--- config.mk ---
export PLATFORM = asap7
export DESIGN_NAME = uart_rx
export DESIGN_NICKNAME = d
export VERILOG_FILES = /design/src/rtl/uart_pkg.sv /design/src/rtl/uart_sync.sv /design/src/rtl/uart_rx.sv
export SDC_FILE = /design/constraint.sdc
export NUM_CORES = 1
export LEC_CHECK = 0
export BUFFER_PORTS_ARGS = -buffer_cell BUFx2_ASAP7_75t_R
export CORE_MARGIN = 0.75
export CORE_UTILIZATION = 59
export CORNER = WC
export CTS_CLUSTER_DIAMETER = 10
export DETAILED_ROUTE_END_ITERATION = 8
export PLACE_DENSITY = 0.92
export SYNTH_ARGS = -nofsm -noshare
export SYNTH_HDL_FRONTEND = slang
export SYNTH_SLANG_ARGS = --single-unit
export TNS_END_PERCENT = 30
--- constraint.sdc ---
# times in ps, capacitances in fF
create_clock -name clock -period 425 [get_ports clock]
set_input_delay 42.5 -clock clock [delete_from_list [all_inputs] [get_ports clock]]
set_output_delay 42.5 -clock clock [all_outputs]
set_load 1 [all_outputs]
--- src/rtl/uart_pkg.sv ---
// Shared UART definitions: receiver state encoding and the frame constants
// that the baud rate generator, receiver and transmitter must agree on.
package uart_pkg;

  typedef enum logic [2:0] {
    IDLE  = 3'd0,
    START = 3'd1,
    DATA  = 3'd2,
    STOP  = 3'd3,
    BREAK = 3'd4
  } uart_state_t;

  localparam int UART_OVERSAMPLE = 16;
  localparam int UART_DATA_BITS  = 8;

endpackage

--- src/rtl/uart_sync.sv ---
// Multi-flop synchroniser for an asynchronous level input. The chain resets
// to 1 so that an idle-high serial line never looks like a start bit while
// the chain is filling after reset.
module uart_sync #(
  parameter int SYNC_STAGES = 2
) (
  input  logic clock,
  input  logic reset,
  input  logic i_async,
  output logic o_sync
);

  logic [SYNC_STAGES-1:0] r_chain;

  // Shift the raw input through the chain; the oldest bit is the safe output.
  always_ff @(posedge clock or posedge reset) begin
    if (reset) begin
      r_chain <= '1;
    end else begin
      r_chain <= {r_chain[SYNC_STAGES-2:0], i_async};
    end
  end

  assign o_sync = r_chain[SYNC_STAGES-1];

endmodule

--- src/rtl/uart_rx.sv ---
// UART receiver, 8N1 by default. Works from the 16x oversampling baud tick,
// validates the start bit at its centre, samples every data bit at its
// centre (LSB first) and checks the stop bit. A good frame gives a one-clock
// data_valid pulse with data_out updated on the same edge; a low stop bit
// gives a one-clock frame_error pulse and parks the receiver in BREAK until
// the line returns high, so a held-low line cannot produce repeated frames.
module uart_rx
  import uart_pkg::*;
#(
  parameter int DATA_BITS   = UART_DATA_BITS,
  parameter int OVERSAMPLE  = UART_OVERSAMPLE,
  parameter int SYNC_STAGES = 2
) (
  input  logic                 clock,
  input  logic                 reset,
  input  logic                 baud_tick,
  input  logic                 rx,
  output logic [DATA_BITS-1:0] data_out,
  output logic                 data_valid,
  output logic                 frame_error,
  output logic                 busy
);

  localparam int TICK_W = $clog2(OVERSAMPLE);
  localparam int BIT_W  = $clog2(DATA_BITS);

  // Start bit is confirmed half a bit after the edge; every later sample is
  // a full bit period after the previous one, landing in the bit centres.
  localparam logic [TICK_W-1:0] HALF_LAST = TICK_W'(OVERSAMPLE / 2 - 1);
  localparam logic [TICK_W-1:0] FULL_LAST = TICK_W'(OVERSAMPLE - 1);
  localparam logic [BIT_W-1:0]  BIT_LAST  = BIT_W'(DATA_BITS - 1);

  logic                 w_rx_s;
  uart_state_t          r_state;
  logic [TICK_W-1:0]    r_tick_cnt;
  logic [BIT_W-1:0]     r_bit_cnt;
  logic [DATA_BITS-1:0] r_shift;
  logic [DATA_BITS-1:0] r_data_out;
  logic                 r_data_valid;
  logic                 r_frame_error;
  logic                 r_busy;

  uart_sync #(
    .SYNC_STAGES(SYNC_STAGES)
  ) u_sync (
    .clock   (clock),
    .reset   (reset),
    .i_async (rx),
    .o_sync  (w_rx_s)
  );

  // Receive FSM with counters, shift register and registered outputs.
  always_ff @(posedge clock or posedge reset) begin
    if (reset) begin
      r_state       <= IDLE;
      r_tick_cnt    <= '0;
      r_bit_cnt     <= '0;
      r_shift       <= '0;
      r_data_out    <= '0;
      r_data_valid  <= 1'b0;
      r_frame_error <= 1'b0;
      r_busy        <= 1'b0;
    end else begin
      // Result strobes last exactly one clock.
      r_data_valid  <= 1'b0;
      r_frame_error <= 1'b0;

      if (baud_tick) begin
        case (r_state)
          IDLE: begin
            if (!w_rx_s) begin
              r_state    <= START;
              r_tick_cnt <= '0;
              r_busy     <= 1'b1;
            end
          end

          START: begin
            if (r_tick_cnt == HALF_LAST) begin
              r_tick_cnt <= '0;
              if (!w_rx_s) begin
                r_state   <= DATA;
                r_bit_cnt <= '0;
              end else begin
                // Line went back high before mid start bit: a glitch.
                r_state <= IDLE;
                r_busy  <= 1'b0;
              end
            end else begin
              r_tick_cnt <= r_tick_cnt + 1'b1;
            end
          end

          DATA: begin
            if (r_tick_cnt == FULL_LAST) begin
              r_tick_cnt <= '0;
              r_shift    <= {w_rx_s, r_shift[DATA_BITS-1:1]};
              if (r_bit_cnt == BIT_LAST) begin
                r_state   <= STOP;
                r_bit_cnt <= '0;
              end else begin
                r_bit_cnt <= r_bit_cnt + 1'b1;
              end
            end else begin
              r_tick_cnt <= r_tick_cnt + 1'b1;
            end
          end

          STOP: begin
            if (r_tick_cnt == FULL_LAST) begin
              r_tick_cnt <= '0;
              if (w_rx_s) begin
                r_data_out   <= r_shift;
                r_data_valid <= 1'b1;
                r_state      <= IDLE;
                r_busy       <= 1'b0;
              end else begin
                // data_out keeps the last good byte.
                r_frame_error <= 1'b1;
                r_state       <= BREAK;
              end
            end else begin
              r_tick_cnt <= r_tick_cnt + 1'b1;
            end
          end

          BREAK: begin
            if (w_rx_s) begin
              r_state <= IDLE;
              r_busy  <= 1'b0;
            end
          end

          default: begin
            r_state    <= IDLE;
            r_tick_cnt <= '0;
            r_bit_cnt  <= '0;
            r_busy     <= 1'b0;
          end
        endcase
      end
    end
  end

  assign data_out    = r_data_out;
  assign data_valid  = r_data_valid;
  assign frame_error = r_frame_error;
  assign busy        = r_busy;

endmodule

==> reports/qor.csv <==
stage,metric,value,unit
status,status,completed,
worst_setup_path,R2R Path Start,r_tick_cnt[3],
routing,via/cell ratio,5.91,
power_and_ir_drop,Switching Share,39.1,%
power_and_ir_drop,P_int,128,µW
die,num rows,23,
synth,post-synthesis instance total,162,
worst_setup_path,Setup CP Type,flip-flop to flip-flop,
global_route,GRT busiest layer,M2,
power_and_ir_drop,overall power,211,µW
cts,H-tree levels,2,
die,die width,7.85,µm
power_and_ir_drop,Worst IR Drop VDD,0.00210,V
routing,vias,1537,
cts,"Reg clk slew, reported paths",44,ps
global_route,largest net degree at the start of global routing,32,
power_and_ir_drop,Psw,82.6,µW
global_route,M3 Use GR,15.5,%
routing,Antenna Violating Nets Remaining,0,
cells_and_area,Synth-to-Final Area Change,17.9,%
global_route,M2 Usage GRT,17.7,%
timing,setup TNS,0,ps
synth,Area contributors post-synth,"DFFASRHQNx1 49%, AND2x2 5.5%, AOI21x1 4.9%, NAND2x1 4.8%, INVx1 4.0%",
timing,post-route setup slack,18.0,ps
die,Core Box Area,39.2,µm²
worst_setup_path,"Arr. time, crit path",455,ps
synth,"Distinct cells, synth",32,
synth,Post-synth top flop,DFFASRHQNx1,
flow_run,max-capacitance violation count,0,
synth,most common cell in the synthesized netlist,DFFASRHQNx1,
timing,Period minus WS final,407,ps
global_route,GR Util M4,2.66,%
worst_setup_path,Worst Setup Start Kind,flip-flop,
synth,asr flop ratio synth,100,%
synth,Post-synth top cells,"31 x DFFASRHQNx1, 22 x INVx1, 15 x AND2x2",
timing,Final Skew,7.62,ps
power_and_ir_drop,Seq pwr share,34.3,%
cts,CTS tree,done,
cts,Clock Latency Late Sink,75,ps
worst_setup_path,r2r setup slk,18,ps
synth,Post-Synthesis Cell Area,23.8,µm²
worst_setup_path,"Req. time, crit path",473,ps
timing,RSZ-0062 raised after global routing,false,
power_and_ir_drop,Pleak,275,nW
global_route,first-pass GRT wire length,590,µm
die,I/O pin total,15,
cts,clock tree buffer depth,2,
cells_and_area,FILL cells,212,
worst_setup_path,CP endpoint kind,flip-flop,
die,die area,61.7,µm²
cts,Sinks on Clock Net,31,
timing,actual slew at the worst max-slew pin,199,ps
routing,DR WL/cell,1.29,µm
cells_and_area,layout cell share with drive strength beyond 1,31.8,%
power_and_ir_drop,Cell Pwr Density,7520,nW/µm²
placed_design,HPWL Detailed,255,µm
synth,Yosys top cell area share,49.3,%
routing,DRT iter0 DRCs,18,
worst_setup_path,Reg-to-Reg End,busy,
synth,Synth area leader,DFFASRHQNx1,
synth,yosys warns,1,
worst_setup_path,Worst R2R Path Depth,5,
timing,worst rel slew slack,37.8,%
synth,"FF+latch count, synth",31,
placed_design,Placed Cells,251,
timing,Final period util,95.8,%
routing,First-pass DRT Iterations,2,
timing,Pins Over Slew Limit,0,
synth,synthesized area per cell,0.147,µm²
placed_design,port bufs,14,
placed_design,Setup WS pre-CTS,25.6,ps
cts,Num CTS Buffers,5,
cells_and_area,Layout Cells excl Fill,260,
cts,post-CTS sizing,0,
global_route,vias in the first global route,1362,
placed_design,routability cong.,0.531,
cts,CTS root buf,BUFx2,
routing,drt drc,0,
cells_and_area,NumNets Final,218,
power_and_ir_drop,Clock power frac,21.0,%
synth,post-synthesis sequential area ratio,49.3,%
die,die height,7.85,µm
timing,final hold viol count,0,
global_route,GR Util All Layers,7.80,%
cells_and_area,Inserted Diodes,0,
worst_setup_path,crit-path max FO,6,
power_and_ir_drop,Comb pwr share,44.7,%
timing,Fmax,2460,MHz
worst_hold_path,hold crit path type,primary input to asynchronous set/reset pin,
die,Starting Density,60.7,%
timing,final setup vio count,0,
global_route,Congestion Overflow GR,0,
routing,final WL,336,µm
-- layer usage --
metal / routed length [µm] / up-vias
M1: - / 613
M2: 124 / 831
M3: 171 / 82
M4: 31 / 11
M5: 7 / 0
M6: 0 / 0
M7: 0 / -
-- repair_timing --
action	CTS	global route
setup buffers	0	0
hold buffers	2	0
hold endpoints to repair	1	0
-- cells by family (layout without fill, tap and decap cells) --
logic type | count (synthesis) | count (layout) | synth area share [%]
compound gates | 38 | 38 | 17.6
other cells | 1 | 31 | 0.184
buf+inv | 33 | 55 | 8.75
simple gates | 59 | 59 | 24.2
flops | 31 | 31 | 49.3
-- per-stage QoR --
stage / utilization [%] / hold WS [ps] / area [µm²]
2_1_floorplan: - / 23.6 / 25.1
3_3_place_gp: 69.3 / 49.3 / 27.2
3_5_place_dp: 69.3 / 49.6 / 27.2
4_1_cts: 71.6 / 12.4 / 28.1
5_1_grt: 71.6 / 8.72 / 28.1
6_report: 71.6 / 10.5 / 28.1
-- cells in the final DEF (no fill, tap or decap), drive strengths merged --
master | synthesis | layout
NOR3 | 1 | 1
DFFASRHQN | 31 | 31
NAND3 | 1 | 1
NAND2 | 15 | 15
OAI22 | 2 | 2
OR2 | 1 | 1
NOR2 | 1 | 1
AND5 | 3 | 3
OAI21 | 3 | 3
AO21 | 10 | 10
AOI21 | 10 | 10
AND3 | 7 | 7
TIEHI | 1 | 31
OA21 | 9 | 9
OA211 | 2 | 2
BUF | 9 | 31
OR4 | 4 | 4
AO32 | 1 | 1
OR3 | 4 | 4
AND4 | 6 | 6
OR5 | 1 | 1
OA31 | 1 | 1
INV | 24 | 24
AND2 | 15 | 15
-- area by class of cell --
| class | count | area [µm²] | area share [%] |
|---|---|---|---|
| tap | 46 | 1.34 | 4.77 |
| clock buffer | 7 | 0.744 | 2.65 |
| sequential | 31 | 11.8 | 41.8 |
| tie | 31 | 1.36 | 4.83 |
| timing repair buffer | 24 | 1.85 | 6.59 |
| multi-input combinational | 97 | 9.94 | 35.4 |
| inverter | 24 | 1.11 | 3.94 |
-- worst max-delay path, cell delays in order (launching register included) --
cell and delay [ps]:
DFFASRHQNx1 117, OR4x1 81, AND3x1 38, AOI21x1 47, AND5x1 72, AO21x2 26
-- flip-flops by register name, summed over array words and instances (netlist names) --
register and flops:
u_sync.r_chain 2, r_bit_cnt 3, data_out 8, r_tick_cnt 4
frame_error 1, busy 1, r_state 3, data_valid 1
r_shift 8
-- power by group through the flow --
| stage | combinational, mW | sequential, mW | clock (mW) |
|---|---|---|---|
| after CTS | 0.0940 | 0.0725 | 0.0447 |
| after detailed placement | 0.0936 | 0.0741 | 0 |
| after global routing | 0.100 | 0.0732 | 0.0472 |
| after floorplan | 0.0848 | 0.0752 | 0 |
| final | 0.0944 | 0.0724 | 0.0444 |
| after global placement | 0.0927 | 0.0739 | 0 |
-- worst max-delay path by stage --
stage | startpoint | to | slack, ps | cells after the start
2_1_floorplan | r_tick_cnt[0] | r_state[0] | 21 | 6
3_3_place_gp | r_state[1] | busy | 27 | 5
3_5_place_dp | r_state[1] | busy | 26 | 5
4_1_cts | r_tick_cnt[3] | busy | 19 | 5
5_1_grt | r_tick_cnt[3] | busy | 6 | 5
6_report | r_tick_cnt[3] | busy | 18 | 5
Note: power is estimated with default switching activity, not from simulation.
